$ cat config.mk
export PLATFORM = ihp-sg13g2
export DESIGN_NAME = pipeline_hazard_ctrl_flat
export DESIGN_NICKNAME = d
export VERILOG_FILES = /design/src/rtl/pipeline_hazard_ctrl_if.sv /design/src/rtl/pipeline_hazard_ctrl.sv /design/src/flat_wrapper.sv
export SDC_FILE = /design/constraint.sdc
export NUM_CORES = 1
export LEC_CHECK = 0
export BUFFER_PORTS_ARGS = -buffer_cell sg13g2_buf_2
export CORE_MARGIN = 20
export CORE_UTILIZATION = 54
export CTS_CLUSTER_SIZE = 5
export DETAILED_ROUTE_END_ITERATION = 10
export GPL_TIMING_DRIVEN = 1
export PLACE_DENSITY = 0.81
export SETUP_SLACK_MARGIN = 0.2
export SYNTH_ARGS = -nofsm -noshare
export SYNTH_HDL_FRONTEND = slang
export SYNTH_SLANG_ARGS = --single-unit
$ cat constraint.sdc
create_clock -name clk -period 1.66 [get_ports clk]
set_input_delay 0.249 -clock clk [delete_from_list [all_inputs] [get_ports clk]]
set_output_delay 0.249 -clock clk [all_outputs]
set_load 0.01 [all_outputs]
$ cat src/rtl/pipeline_hazard_ctrl_if.sv
// Handshake bundle between the ID-stage decoder/pipeline registers
// and the hazard controller.
interface pipeline_hazard_ctrl_if #(
   parameter int CNT_W = 16
);
   logic             id_valid;
   logic [4:0]       id_rs1;
   logic [4:0]       id_rs2;
   logic             id_rs1_used;
   logic             id_rs2_used;
   logic [4:0]       id_rd;
   logic             id_rf_we;
   logic [1:0]       id_wd_sel;
   logic             ex_redirect;
   logic             mem_busy;
   logic             stall_if;
   logic             stall_id;
   logic             stall_ex;
   logic             stall_mem;
   logic             flush_id;
   logic             bubble_ex;
   logic [1:0]       fwd_a_sel;
   logic [1:0]       fwd_b_sel;
   logic [CNT_W-1:0] stall_cnt;
   logic [CNT_W-1:0] flush_cnt;

   modport master (
      output id_valid, id_rs1, id_rs2,
      output id_rs1_used, id_rs2_used,
      output id_rd, id_rf_we, id_wd_sel,
      output ex_redirect, mem_busy,
      input  stall_if, stall_id,
      input  stall_ex, stall_mem,
      input  flush_id, bubble_ex,
      input  fwd_a_sel, fwd_b_sel,
      input  stall_cnt, flush_cnt
   );

   modport slave (
      input  id_valid, id_rs1, id_rs2,
      input  id_rs1_used, id_rs2_used,
      input  id_rd, id_rf_we, id_wd_sel,
      input  ex_redirect, mem_busy,
      output stall_if, stall_id,
      output stall_ex, stall_mem,
      output flush_id, bubble_ex,
      output fwd_a_sel, fwd_b_sel,
      output stall_cnt, flush_cnt
   );
endinterface

$ cat src/rtl/pipeline_hazard_ctrl.sv
// Stall/flush/bubble sequencing and registered forwarding selects
// for the 5-stage RV32I pipeline.
module pipeline_hazard_ctrl #(
   parameter int         CNT_W            = 16,
   parameter logic [1:0] WD_SEL_FROM_DRAM = 2'd1
) (
   input logic                     clk,
   input logic                     rst_n,
   pipeline_hazard_ctrl_if.slave   bus
);

   typedef struct packed {
      logic       v;
      logic [4:0] rd;
      logic       we;
      logic       ld;
   } rec_t;

   rec_t             ex_q, ex_d;
   rec_t             mem_q, mem_d;
   rec_t             id_rec;
   logic [1:0]       fwd_a_q, fwd_a_d;
   logic [1:0]       fwd_b_q, fwd_b_d;
   logic [CNT_W-1:0] stall_cnt_q, stall_cnt_d;
   logic [CNT_W-1:0] flush_cnt_q, flush_cnt_d;

   logic freeze, redir, ld_use, lu;
   logic ex_a, ex_b, mem_a, mem_b;

   function automatic logic hit(
      input rec_t       r,
      input logic [4:0] rs,
      input logic       used
   );
      return r.v && r.we && (r.rd != 5'd0)
         && (r.rd == rs) && used;
   endfunction

   always_comb begin
      id_rec.v  = bus.id_valid;
      id_rec.rd = bus.id_rd;
      id_rec.we = bus.id_rf_we
         && (bus.id_rd != 5'd0);
      id_rec.ld = (bus.id_wd_sel == WD_SEL_FROM_DRAM);

      ex_a  = hit(ex_q, bus.id_rs1, bus.id_rs1_used);
      ex_b  = hit(ex_q, bus.id_rs2, bus.id_rs2_used);
      mem_a = hit(mem_q, bus.id_rs1, bus.id_rs1_used);
      mem_b = hit(mem_q, bus.id_rs2, bus.id_rs2_used);

      ld_use = bus.id_valid && ex_q.ld && (ex_a || ex_b);
      freeze = bus.mem_busy;
      redir  = !freeze && bus.ex_redirect;
      lu     = !freeze && !redir && ld_use;
   end

   assign bus.stall_if  = freeze || lu;
   assign bus.stall_id  = freeze || lu;
   assign bus.stall_ex  = freeze;
   assign bus.stall_mem = freeze;
   assign bus.flush_id  = redir;
   assign bus.bubble_ex = redir || lu;
   assign bus.fwd_a_sel = fwd_a_q;
   assign bus.fwd_b_sel = fwd_b_q;
   assign bus.stall_cnt = stall_cnt_q;
   assign bus.flush_cnt = flush_cnt_q;

   always_comb begin
      ex_d    = ex_q;
      mem_d   = mem_q;
      fwd_a_d = fwd_a_q;
      fwd_b_d = fwd_b_q;
      unique case (1'b1)
         freeze: begin
         end
         redir, lu: begin
            ex_d    = '0;
            mem_d   = ex_q;
            fwd_a_d = 2'd0;
            fwd_b_d = 2'd0;
         end
         default: begin
            ex_d    = id_rec;
            mem_d   = ex_q;
            // EX result beats MEM; a matching EX load never gets here
            fwd_a_d = (ex_a && !ex_q.ld) ? 2'd1
                    : mem_a ? 2'd2 : 2'd0;
            fwd_b_d = (ex_b && !ex_q.ld) ? 2'd1
                    : mem_b ? 2'd2 : 2'd0;
         end
      endcase
   end

   always_comb begin
      stall_cnt_d = stall_cnt_q;
      flush_cnt_d = flush_cnt_q;
      if (bus.stall_if && (stall_cnt_q != '1))
         stall_cnt_d = stall_cnt_q + 1'b1;
      if (bus.flush_id && (flush_cnt_q != '1))
         flush_cnt_d = flush_cnt_q + 1'b1;
   end

   always_ff @(posedge clk or negedge rst_n) begin
      if (!rst_n) begin
         ex_q        <= '0;
         mem_q       <= '0;
         fwd_a_q     <= 2'd0;
         fwd_b_q     <= 2'd0;
         stall_cnt_q <= '0;
         flush_cnt_q <= '0;
      end else begin
         ex_q        <= ex_d;
         mem_q       <= mem_d;
         fwd_a_q     <= fwd_a_d;
         fwd_b_q     <= fwd_b_d;
         stall_cnt_q <= stall_cnt_d;
         flush_cnt_q <= flush_cnt_d;
      end
   end

endmodule

$ cat src/flat_wrapper.sv
// flat-port wrapper written by rule: the top's interface ports become plain ports
module pipeline_hazard_ctrl_flat 
#(
   parameter int         CNT_W            = 16,
   parameter logic [1:0] WD_SEL_FROM_DRAM = 2'd1
)
  (clk, rst_n, bus_id_valid, bus_id_rs1, bus_id_rs2, bus_id_rs1_used, bus_id_rs2_used, bus_id_rd, bus_id_rf_we, bus_id_wd_sel, bus_ex_redirect, bus_mem_busy, bus_stall_if, bus_stall_id, bus_stall_ex, bus_stall_mem, bus_flush_id, bus_bubble_ex, bus_fwd_a_sel, bus_fwd_b_sel, bus_stall_cnt, bus_flush_cnt);
  pipeline_hazard_ctrl_if #(.CNT_W(CNT_W)) bus_i ();
  input logic clk;
  input logic rst_n;
  input wire logic [$bits(bus_i.id_valid)-1:0] bus_id_valid;
  input wire logic [$bits(bus_i.id_rs1)-1:0] bus_id_rs1;
  input wire logic [$bits(bus_i.id_rs2)-1:0] bus_id_rs2;
  input wire logic [$bits(bus_i.id_rs1_used)-1:0] bus_id_rs1_used;
  input wire logic [$bits(bus_i.id_rs2_used)-1:0] bus_id_rs2_used;
  input wire logic [$bits(bus_i.id_rd)-1:0] bus_id_rd;
  input wire logic [$bits(bus_i.id_rf_we)-1:0] bus_id_rf_we;
  input wire logic [$bits(bus_i.id_wd_sel)-1:0] bus_id_wd_sel;
  input wire logic [$bits(bus_i.ex_redirect)-1:0] bus_ex_redirect;
  input wire logic [$bits(bus_i.mem_busy)-1:0] bus_mem_busy;
  output wire logic [$bits(bus_i.stall_if)-1:0] bus_stall_if;
  output wire logic [$bits(bus_i.stall_id)-1:0] bus_stall_id;
  output wire logic [$bits(bus_i.stall_ex)-1:0] bus_stall_ex;
  output wire logic [$bits(bus_i.stall_mem)-1:0] bus_stall_mem;
  output wire logic [$bits(bus_i.flush_id)-1:0] bus_flush_id;
  output wire logic [$bits(bus_i.bubble_ex)-1:0] bus_bubble_ex;
  output wire logic [$bits(bus_i.fwd_a_sel)-1:0] bus_fwd_a_sel;
  output wire logic [$bits(bus_i.fwd_b_sel)-1:0] bus_fwd_b_sel;
  output wire logic [$bits(bus_i.stall_cnt)-1:0] bus_stall_cnt;
  output wire logic [$bits(bus_i.flush_cnt)-1:0] bus_flush_cnt;
  assign bus_i.id_valid = bus_id_valid;
  assign bus_i.id_rs1 = bus_id_rs1;
  assign bus_i.id_rs2 = bus_id_rs2;
  assign bus_i.id_rs1_used = bus_id_rs1_used;
  assign bus_i.id_rs2_used = bus_id_rs2_used;
  assign bus_i.id_rd = bus_id_rd;
  assign bus_i.id_rf_we = bus_id_rf_we;
  assign bus_i.id_wd_sel = bus_id_wd_sel;
  assign bus_i.ex_redirect = bus_ex_redirect;
  assign bus_i.mem_busy = bus_mem_busy;
  assign bus_stall_if = bus_i.stall_if;
  assign bus_stall_id = bus_i.stall_id;
  assign bus_stall_ex = bus_i.stall_ex;
  assign bus_stall_mem = bus_i.stall_mem;
  assign bus_flush_id = bus_i.flush_id;
  assign bus_bubble_ex = bus_i.bubble_ex;
  assign bus_fwd_a_sel = bus_i.fwd_a_sel;
  assign bus_fwd_b_sel = bus_i.fwd_b_sel;
  assign bus_stall_cnt = bus_i.stall_cnt;
  assign bus_flush_cnt = bus_i.flush_cnt;
  pipeline_hazard_ctrl #(.CNT_W(CNT_W), .WD_SEL_FROM_DRAM(WD_SEL_FROM_DRAM)) u_core (.clk(clk), .rst_n(rst_n), .bus(bus_i));
endmodule
; ---- Word-level counts from Yosys, hierarchy flattened
; Cells that the tools add are included.
[totals]
register_bits = 51
in_bits = 25
output_inout_bits = 42
wordCells = 59
[op_classes]
n_addsub = 2
eq_ne = 7
n_mux = 7
n_reduce_logical = 32
[ops]
columns = operator, count
row1 = $add A16 B1 Y16 const B, 2
row2 = $ne A16 B16 Y1 const B, 2
row3 = $logic_and A1 B1 Y1, 22
row4 = $eq A5 B5 Y1, 4
row5 = $reduce_bool A5 Y1, 3
row6 = $mux W2, 6
row7 = $mux W8, 1
row8 = $logic_not A1 Y1, 3
row9 = $logic_or A1 B1 Y1, 3
row10 = $eq A2 B1 Y1 const B, 1
row11 = $reduce_or A2 Y1, 1

; ---- Logic depth before layout (Yosys ltp)
; Gate-level depths: netlist (run 1).
[logic_depth]
ltp_word = 9
ltp_mapped = 8
depth_no_buf = 6

; ---- Worst setup path before layout (run 1)
; Ideal clock, no wire load.
[synth_path]
kind = input-to-reg
start = input port bus_mem_busy
end = register u_core.stall_cnt_q[8] (netlist: u_core.bus.stall_cnt[8])
setup_ns = 0.124
t_arrival_ns = 1.199
t_required_ns = 1.536
slack_ns = 0.337
path_stages = 8
path_buffers = 2
path_cell_list = buf_16 inv_16 and4_1 nand4_1 o21ai_1 buf_8 nand4_1 xnor2_1
[synth_between]
elab_chain_cells = 7
[synth_lines]
columns = item, line_no
row1 = from (decl), flat_wrapper.sv:20  ; input wire logic [$bits(bus_i.mem_busy)-1:0] bus_mem_busy;
row2 = $logic_not A1 Y1, "pipeline_hazard_ctrl.sv:53, pipeline_hazard_ctrl.sv:54"
row3 = $logic_and A1 B1 Y1, pipeline_hazard_ctrl.sv:53  ; redir = !freeze && bus.ex_redirect;
row4 = $logic_not A1 Y1, pipeline_hazard_ctrl.sv:54  ; lu = !freeze && !redir && ld_use;
row5 = $logic_and A1 B1 Y1 (2 in series), pipeline_hazard_ctrl.sv:54
row6 = $logic_or A1 B1 Y1 (*), --
row7 = named net bus_stall_id, flat_wrapper.sv:22  ; output wire logic [$bits(bus_i.stall_id)-1:0] bus_stall_id;
row8 = $logic_and A1 B1 Y1 (*), pipeline_hazard_ctrl.sv:97  ; if (bus.stall_if && (stall_cnt_q != '1))
row9 = to (signal assigned), pipeline_hazard_ctrl.sv:116  ; stall_cnt_q <= stall_cnt_d;
row10 = to (decl), pipeline_hazard_ctrl.sv:24  ; logic [CNT_W-1:0] stall_cnt_q, stall_cnt_d;
; Mark *: on every way through the listed nets, which the timed path passes. The rest lies on a longest branch.
; A chain may end at the register's enable or synchronous reset.

; ---- Worst setup path in the final report (run 1)
[layout_path]
start = register u_core.ex_q[5] (netlist bit)
end = output port bus_stall_id
[layout_between]
elab_chain_cells = 8
[layout_lines]
columns = item, line_no
row1 = from (decl), pipeline_hazard_ctrl.sv:19  ; rec_t ex_q, ex_d;
row2 = from (signal assigned), pipeline_hazard_ctrl.sv:105  ; ex_q <= '0;
row3 = from (signal assigned), pipeline_hazard_ctrl.sv:112  ; ex_q <= ex_d;
row4 = $reduce_bool A5 Y1, pipeline_hazard_ctrl.sv:35  ; return r.v && r.we && (r.rd != 5'd0)
row5 = $logic_and A1 B1 Y1, pipeline_hazard_ctrl.sv:35
row6 = $logic_and A1 B1 Y1 (2 in series), pipeline_hazard_ctrl.sv:36  ; && (r.rd == rs) && used;
row7 = $logic_or A1 B1 Y1 (*), pipeline_hazard_ctrl.sv:51  ; ld_use = bus.id_valid && ex_q.ld && (ex_a || ex_b);
row8 = $logic_and A1 B1 Y1 (*), pipeline_hazard_ctrl.sv:51
row9 = $logic_and A1 B1 Y1 (*), pipeline_hazard_ctrl.sv:54
row10 = $logic_or A1 B1 Y1 (*), pipeline_hazard_ctrl.sv:58  ; assign bus.stall_id = freeze || lu;
row11 = to (decl), flat_wrapper.sv:22
; Every way passes the cells marked *; elsewhere a longest branch is shown, timed or not.

==> results of run 1 <==
==> per-stage QoR <==
stage / total power (W) / utilization [%] / std cells / hold WS (ns) / cell area (um2)
6_report: 0.002815 / 66.62 / 355 / 0.1899 / 5628
5_1_grt: 0.002919 / 66.62 / 355 / 0.1724 / 5628
4_1_cts: 0.002821 / 65.87 / 351 / 0.1804 / 5565
3_5_place_dp: 0.002355 / 63.21 / 329 / 0.2852 / 5340
3_3_place_gp: 0.002341 / 63.21 / 329 / 0.2766 / 5340
2_1_floorplan: 0.002164 / - / 253 / 0.2787 / 4723
==> cell usage after synthesis <==
master / count / area, um2
or2_1: 2 / 18.14
a21o_1: 1 / 12.70
buf_1: 7 / 50.80
nor3_1: 3 / 27.22
and3_1: 3 / 38.10
inv_1: 10 / 54.43
a22oi_1: 2 / 21.70
xnor2_1: 20 / 290.3
nand2b_1: 3 / 27.22
o21ai_1: 17 / 154.2
nor2b_2: 1 / 12.70
inv_16: 1 / 34.47
a21oi_1: 7 / 63.50
nor4_2: 2 / 43.55
nor2b_1: 2 / 18.14
and2_1: 11 / 99.79
dfrbpq_1: 51 / 2498
nand3_1: 16 / 145.2
mux2_1: 10 / 181.4
nor2_1: 6 / 43.55
buf_16: 1 / 45.36
or4_1: 2 / 29.03
buf_2: 1 / 9.072
buf_8: 1 / 23.59
nand4_1: 10 / 108.9
and4_1: 2 / 29.03
nor4_1: 5 / 54.43
xor2_1: 22 / 319.3
a221oi_1: 3 / 43.55
nand2_1: 31 / 225.0
==> worst max-delay path, delay by kind of cell (launching register included) <==
kind,cells,cell delay (ns)
XOR/XNOR,1,0.13
AO/OA/AOI/OAI,2,0.27
buffers and inverters,2,0.23
flip-flops,1,0.21
AND/OR/NAND/NOR,1,0.18
==> sequential cells by signal, indices dropped and copies added, names as in the netlist <==
name,flops
u_core.bus.fwd_a_sel,2
u_core.ex_q,8
u_core.bus.fwd_b_sel,2
u_core.mem_q,7
u_core.bus.stall_cnt,16
u_core.bus.flush_cnt,16
==> logic make-up (layout without fill, tap and decap cells) <==
family / Yosys count / in the layout
compound gates: 30 / 30
flops: 51 / 51
simple gates: 99 / 99
mux: 10 / 10
xor+xnor: 42 / 42
buf+inv: 21 / 123
==> how the worst max path moves through the flow <==
stage,end,startpoint,slack [ns],cells after the start
final,bus_stall_id,u_core.ex_q[5],0.16,6
after global routing,bus_stall_id,u_core.ex_q[5],0.08,6
after CTS,bus_stall_id,u_core.ex_q[4],0.15,6
after detailed placement,u_core.bus.stall_cnt[4],bus_mem_busy,0.16,8
after global placement,u_core.bus.stall_cnt[14],bus_id_rs2[2],0.18,8
after floorplan,u_core.bus.stall_cnt[8],bus_mem_busy,0.34,8
==> repair_timing <==
item,CTS,global route
endpoints found under the setup margin,3,18
hold endpoints to repair,0,0
gates resized for setup,5,8
cloned,0,0
setup buffers,8,4
pin swaps,2,6
==> per-layer routing <==
layer	share of wire, %	vias to the layer above	track usage, %
Metal5	0	-	0
Metal4	2.9	0	0.1079
Metal3	44	53	11.10
Metal2	53	982	18.04
Metal1	-	1109	-
==> power breakdown <==
part           internal (W)  switching [W]
Sequential          0.00185       0.000116
Clock              0.000209       0.000258
Combinational      0.000197       0.000180
==> area by class of cell <==
cell class | count | area, um2 | share of cell area [%]
sequential | 51 | 2508 | 44.55
multi-input combinational | 181 | 2019 | 35.88
timing repair buffer | 98 | 854.6 | 15.18
clock buffer | 9 | 130.6 | 2.321
inverter | 11 | 88.91 | 1.580
clock inverter | 5 | 27.22 | 0.4836
==> results.json, run 1 <==
{
  "status": "completed",
  "cap_violations": 0,
  "leakage_nw": 209.7,
  "max_freq_mhz": 667.9,
  "coreArea_um2": 8448,
  "crit_path_end_kind": "primary output",
  "cts_hold_buf": 0,
  "dr_wl_metal3_mm": 3.977,
  "clk_latency_ns": 0.24,
  "synth_comb_area_leader": "simple AND/OR/NAND/NOR gates",
  "synth.area.mux_share_pct": 3.842,
  "syn2layout_area_growth_pct": 19.17,
  "period_minus_slack_ns": 1.497,
  "powerDensity_nw_per_um2": 500.1,
  "clk_pin_slew_worst_paths_ns": 0.05,
  "clkSinkCount": 51,
  "hpwl_mm": 6.995,
  "reg2reg_to": "u_core.bus.stall_cnt[0]",
  "cts-root-buf": "buf_4",
  "synth_xor_area_share_pct": 12.91,
  "cts_buffer_depth": 2,
  "start_util_pct": 55.91,
  "ys_seq_area_share_pct": 52.90,
  "detail_route.wl_per_cell_um": 25.30,
  "pin_count": 67,
  "crit_fanout": 4,
  "gr-total-overflow": 0,
  "drv_fanout": 0,
  "fill_cells": 411,
  "worstReg2RegStart": "u_core.ex_q[5]",
  "min_path_type": "in2reg",
  "grt_max_degree": 9,
  "cts_tree": "built",
  "num_vias": 2144,
  "slowest_stage": "dfrbpq_2",
  "slew_viol_final": 0,
  "fin_ws_ns": 0.1628,
  "gp_congestion": 0.5111,
  "ys_warn_count": 1,
  "cts_made_buffers": 9,
  "crit_top_cell": "buf_2",
  "grt_usage_pct": 7.085,
  "cp.arrival_ns": 1.25,
  "die_w_um": 133.5,
  "pre_cts_slack_ns": 0.1562,
  "finalCritPeriodShare_pct": 90.19,
  "hold_path_end": "u_core.ex_q[5]",
  "r2r_cells": 9,
  "path_cells": "xor2_1, nor4_2, a22oi_1, o21ai_1, buf_2, buf_2",
  "ir_worst_vdd_mv": 6.048,
  "fin_setup_tns_ns": 0,
  "dr.pass1.iters": 4,
  "avgViaCountPerCell": 6.039,
  "die_h_um": 133.5,
  "rsz0062_at_grt": "yes",
  "nWellTaps": 0,
  "slew_headroom_pct": 89.89,
  "grt_pass1_wl_mm": 13.90,
  "grt_antenna_before_repair": 0,
  "syn_nets": 278,
  "num_rows": 24,
  "rrSetupSlack_ns": 0.24,
  "wl_metal2_mm": 4.745,
  "die_area_um2": 17830,
  "finalSetupViolCount": 0,
  "io_buffer_count": 66,
  "wl_mm": 8.981,
  "drive_gt1_share_pct": 25.63,
  "wl_metal4_um": 257,
  "hp-start": "bus_id_rd[3]",
  "cp_slowest_stage_delay_ns": 0.21,
  "start_kind": "register",
  "drt_iter0_markers": 97,
  "grt_pass1_vias": 2220,
  "required_ns": 1.41,
  "worstSetupPathType": "reg2out",
  "hold_viol": 0,
  "insertedDiodeCount": 0,
  "ys_ff_latch": 51,
  "htree_levels": 3,
  "netlist_area_um2": 4723,
  "drcViolationCount": 0,
  "syn-instance-count": 253,
  "ant_nets": 0,
  "final_common_cell": "buf_2",
  "layout_common_cells": "buf_2, dfrbpq_1, nand2_1",
  "avgSynthCellArea_um2": 18.67,
  "fin_skew_ns": 0.003885,
  "synth_compound_area_share_pct": 6.261,
  "hold_depth": 3,
  "nets": 377,
  "synth-simple-area-share_pct": 19.48,
  "synth_cell_types": 30,
  "tightestPinTransition_ns": 0.2536
}
No activity file was read; power rests on OpenSTA's default activity.
==> inputs of run 2 (changes only) <==
- SETUP_SLACK_MARGIN: 0.2 -> 0.5
==> run 2 against run 1 <==
- core utilization grew 2.5 points
- via count decreased by 1.8%
- global-route usage about the same
- die area unchanged
- count of clock-buffer cells in the layout rose by 2
- sequential share of layout area fell by 1.6 points
- wire length up 0.61%
- fmax hardly changed
- critical path type unchanged
- critical endpoint is now bus_stall_if
- highest routed layer unchanged
==> results.json, run 2 (synthesis results as in run 1) <==
{
  "status": "completed",
  "die_area_um2": 17830,
  "insertedDiodeCount": 0,
  "grt_usage_pct": 7.050,
  "avgViaCountPerCell": 5.692,
  "num_vias": 2106,
  "wl_metal4_um": 138,
  "slew_viol_final": 0,
  "cp.arrival_ns": 1.25,
  "min_path_type": "in2async",
  "start_util_pct": 55.91,
  "pin_count": 67,
  "powerDensity_nw_per_um2": 488.8,
  "cap_violations": 0,
  "rrSetupSlack_ns": 0.20,
  "drive_gt1_share_pct": 27.03,
  "dr.pass1.iters": 4,
  "clk_pin_slew_worst_paths_ns": 0.05,
  "htree_levels": 3,
  "rsz0062_at_grt": "yes",
  "syn2layout_area_growth_pct": 23.59,
  "slew_headroom_pct": 91.33,
  "highest_layer": "Metal4",
  "worstReg2RegStart": "u_core.ex_q[4]",
  "p_total_w": 0.002853,
  "coreArea_um2": 8448,
  "hpwl_mm": 7.075,
  "cts_hold_buf": 0,
  "nets": 390,
  "worstSetupPathType": "reg2out",
  "num_rows": 24,
  "wl_mm": 9.036,
  "grt_max_degree": 9,
  "fin_setup_tns_ns": 0,
  "wl_metal2_mm": 5.150,
  "grt_antenna_before_repair": 0,
  "period_minus_slack_ns": 1.497,
  "grt_pass1_vias": 2167,
  "leakage_nw": 201.9,
  "layout_common_cells": "buf_2, dfrbpq_1, buf_1",
  "cts_made_buffers": 9,
  "clkSinkCount": 51,
  "crit_path_end_kind": "primary output",
  "fin_skew_ns": 0.005704,
  "final_common_cell": "buf_2",
  "tightestPinTransition_ns": 0.2173,
  "required_ns": 1.41,
  "cts_buffer_depth": 2,
  "r2r_cells": 10,
  "finalCritPeriodShare_pct": 90.21,
  "ir_worst_vdd_mv": 2.662,
  "gr-total-overflow": 0,
  "crit_fanout": 3,
  "fill_cells": 384,
  "drt_iter0_markers": 146,
  "gp_congestion": 0.5423,
  "max_freq_mhz": 667.8,
  "io_buffer_count": 66,
  "detail_route.wl_per_cell_um": 24.42,
  "grt_pass1_wl_mm": 13.69,
  "nWellTaps": 0,
  "drcViolationCount": 0,
  "cts-root-buf": "buf_4",
  "die_h_um": 133.5,
  "start_kind": "register",
  "drv_fanout": 0,
  "dr_wl_metal3_mm": 3.748,
  "finalSetupViolCount": 0,
  "die_w_um": 133.5,
  "cts_tree": "built",
  "clk_latency_ns": 0.24,
  "reg2reg_to": "u_core.bus.stall_cnt[13]",
  "hold_viol": 0,
  "ant_nets": 0
}
==> run 2: metrics by stage <==
stage	cell area, um2	utilization [%]	hold slack, ns	setup WS [ns]	cells
after floorplan	4736	-	0.2787	0.3618	253
after global placement	5352	63.36	0.2804	0.1016	329
after detailed placement	5352	63.36	0.2822	0.07258	329
after CTS	5748	68.04	0.1818	0.1431	366
after global routing	5837	69.09	0.1687	0.05211	370
final	5837	69.09	0.1913	0.1626	370
==> run 2: layer usage <==
layer | vias to the layer above | track usage, %
Metal1 | 1143 | -
Metal2 | 938 | 19.12
Metal3 | 25 | 10.26
Metal4 | 0 | 0
Metal5 | - | 0
==> run 2: worst max path at each step <==
stage                                    endpoint  cells past startpoint            from  slack, ns
after global placement    u_core.bus.stall_cnt[8]                      8   bus_id_rs2[2]       0.10
after detailed placement  u_core.bus.stall_cnt[8]                      8   bus_id_rs2[2]       0.07
after global routing                 bus_stall_if                      6  u_core.ex_q[5]       0.05
final                                bus_stall_if                      6  u_core.ex_q[4]       0.16
after CTS                            bus_stall_id                      6  u_core.ex_q[6]       0.14
after floorplan           u_core.bus.stall_cnt[8]                      7   bus_id_rs2[2]       0.36
==> run 2: timing repair <==
item | 4_1_cts | 5_1_grt
endpoints found under the setup margin | 39 | 40
gates resized for setup | 14 | 7
pin swaps | 16 | 11
setup buffers | 21 | 4
==> run 2: critical path: stages, from the launching register on <==
cell and delay (ns):
dfrbpq_2 0.21, xor2_1 0.12, nor4_2 0.18, a22oi_1 0.13, o21ai_1 0.17, buf_2 0.13
buf_2 0.08
==> run 2: layout make-up <==
| type | instances | area [um2] | share of cell area, % |
|---|---|---|---|
| inverter | 11 | 88.91 | 1.523 |
| timing repair buffer | 111 | 1012 | 17.35 |
| clock buffer | 11 | 145.2 | 2.487 |
| clock inverter | 5 | 27.22 | 0.4663 |
| sequential | 51 | 2508 | 42.96 |
| multi-input combinational | 181 | 2056 | 35.22 |
==> run 2: power by group <==
part | internal [W] | switching (W)
sequential | 0.00186 | 0.000118
combinational | 0.000210 | 0.000186
clock | 0.000222 | 0.000261
total | 0.00229 | 0.000565
==> inputs of run 3 (changes only) <==
==> constraint.sdc (replaced) <==
create_clock -name clk -period 1.66 [get_ports clk]
set_input_delay 0.332 -clock clk [delete_from_list [all_inputs] [get_ports clk]]
set_output_delay 0.332 -clock clk [all_outputs]
set_load 0.01 [all_outputs]
==> run 3 against run 2 <==
- the run now ends with negative setup slack unresolved
- sequential cell count did not move
- die area did not move
- core utilization rose by 3.6 points
- critical endpoint is now u_core.bus.fwd_b_sel[1]
==> results.json, run 3 (synthesis results as in run 1) <==
{
  "avgViaCountPerCell": 5.858,
  "num_vias": 2343,
  "startpoint": "u_core.ex_q[6]",
  "rsz0062_at_grt": "yes",
  "syn2layout_area_growth_pct": 30.04,
  "final_area_um2": 6142,
  "violations": "negative setup slack",
  "max_freq_mhz": 589.7,
  "cp.arrival_ns": 1.81,
  "clk_latency_ns": 0.23,
  "reg2reg_to": "u_core.bus.fwd_b_sel[1]",
  "cts_buffer_depth": 2,
  "cts_hold_buf": 0,
  "endpoint": "u_core.bus.fwd_b_sel[1]",
  "cts_made_buffers": 9,
  "die_h_um": 133.5,
  "wl_metal4_um": 485,
  "cap_violations": 0,
  "highest_layer": "Metal4",
  "drcViolationCount": 0,
  "clk_pin_slew_worst_paths_ns": 0.05,
  "worstSetupPathType": "reg2reg",
  "wl_metal2_mm": 5.719,
  "ant_nets": 0,
  "htree_levels": 3,
  "finalSetupViolCount": 4,
  "fin_skew_ns": 0.005209,
  "die_w_um": 133.5,
  "slew_viol_final": 0,
  "slew_headroom_pct": 90.88,
  "cts-root-buf": "buf_4",
  "layout_common_cells": "buf_2, buf_1, dfrbpq_1",
  "place_area_um2": 5401,
  "io_buffer_count": 66,
  "powerDensity_nw_per_um2": 468.4,
  "status": "finished with violations",
  "fin_ws_ns": -0.03590,
  "nets": 422,
  "hpwl_mm": 7.097,
  "period_minus_slack_ns": 1.696,
  "wl_mm": 10.24,
  "coreArea_um2": 8448,
  "grt_pass1_wl_mm": 15.06,
  "rrSetupSlack_ns": -0.04,
  "crit_fanout": 4,
  "start_util_pct": 55.91,
  "crit_path_end_kind": "register",
  "num_rows": 24,
  "drv_fanout": 0,
  "finalCritPeriodShare_pct": 102.2,
  "gp_congestion": 0.5550,
  "r2r_cells": 18,
  "drive_gt1_share_pct": 29.50,
  "grt_antenna_before_repair": 0,
  "insertedDiodeCount": 0,
  "clkSinkCount": 51,
  "tightestPinTransition_ns": 0.2288,
  "nWellTaps": 0,
  "dr_wl_metal3_mm": 4.038,
  "worstReg2RegStart": "u_core.ex_q[6]",
  "dr.pass1.iters": 4,
  "grt_max_degree": 9,
  "utilization_pct": 72.70,
  "required_ns": 1.77,
  "ir_worst_vdd_mv": 6.462,
  "hold_viol": 0,
  "detail_route.wl_per_cell_um": 25.61,
  "grt_pass1_vias": 2302,
  "pin_count": 67,
  "gr-total-overflow": 0,
  "min_path_type": "in2reg",
  "final_common_cell": "buf_2",
  "leakage_nw": 183.7,
  "start_kind": "register",
  "drt_iter0_markers": 170,
  "cts_tree": "built",
  "grt_usage_pct": 7.663,
  "die_area_um2": 17830
}
==> run 3: cell types whose count changed in the layout (fill, tap and decap cells not counted), moves of 2 or more <==
cell      previous run  this run
dfrbpq_1            46        44
buf_1               39        59
nand2_1             30        27
buf_4                9        11
buf_2               69        76
dfrbpq_2             5         7
nand2_2              1         4
==> run 3: how the worst min path moves through the flow <==
stage / slack (ns) / cells past startpoint / startpoint / endpoint
after floorplan: 0.28 / 2 / u_core.ex_q[0] / u_core.ex_q[0]
after global placement: 0.28 / 1 / u_core.bus.flush_cnt[12] / u_core.bus.flush_cnt[12]
after detailed placement: 0.28 / 2 / u_core.bus.fwd_a_sel[1] / u_core.bus.fwd_a_sel[1]
after CTS: 0.28 / 3 / bus_id_rd[1] / u_core.ex_q[3]
after global routing: 0.28 / 3 / bus_id_rd[4] / u_core.ex_q[6]
final: 0.29 / 3 / bus_id_rd[1] / u_core.ex_q[3]
==> run 3: metrics by stage <==
stage	total power (W)	instances	setup TNS, ns	worst slack [ns]	hold WS (ns)
after floorplan	0.002167	253	0	0.2152	0.2787
after global routing	0.002980	400	-0.6108	-0.1447	0.2784
after global placement	0.002346	332	0	0.1066	0.2789
after CTS	0.002859	382	0	0.09237	0.2779
final	0.002877	400	-0.08511	-0.03590	0.2878
after detailed placement	0.002364	332	0	0.04170	0.2828
==> run 3: where the power goes <==
part | switching [W] | total (W) | internal [W]
clock network | 0.000262 | 0.000471 | 0.000209
logic | 0.000201 | 0.000431 | 0.000230
registers | 0.000116 | 0.00197 | 0.00186
total | 0.000579 | 0.00288 | 0.00230
==> run 3: layer usage <==
layer | global-route usage [%] | vias to the layer above
Metal1 | - | 1201
Metal2 | 21.33 | 1070
Metal3 | 10.66 | 72
Metal4 | 0.1079 | 0
Metal5 | 0 | -
==> run 3: worst max-delay path: stages (launching register included) <==
cell and delay (ns):
dfrbpq_2 0.20, buf_1 0.08, xor2_1 0.12, nor4_2 0.15
buf_1 0.10, buf_1 0.07, buf_1 0.07, buf_1 0.07
buf_1 0.06, buf_1 0.06, buf_1 0.06, buf_1 0.07
buf_1 0.07, buf_1 0.07, buf_1 0.07, and2_1 0.10
nand2_1 0.06, nand4_1 0.05, o21ai_1 0.06
==> run 3: repair_timing <==
item                                    4_1_cts  5_1_grt
pin swaps                                    27       11
setup buffers                                36       18
endpoints found under the setup margin       47       44
gates resized for setup                      21       16
==> run 3: final cells by class <==
cell class / count / area [um2]
sequential: 51 / 2511
fill: 394 / 2306
multi-input combinational: 181 / 2074
timing repair buffer: 143 / 1310
clock buffer: 9 / 130.6
inverter: 11 / 88.91
clock inverter: 5 / 27.22
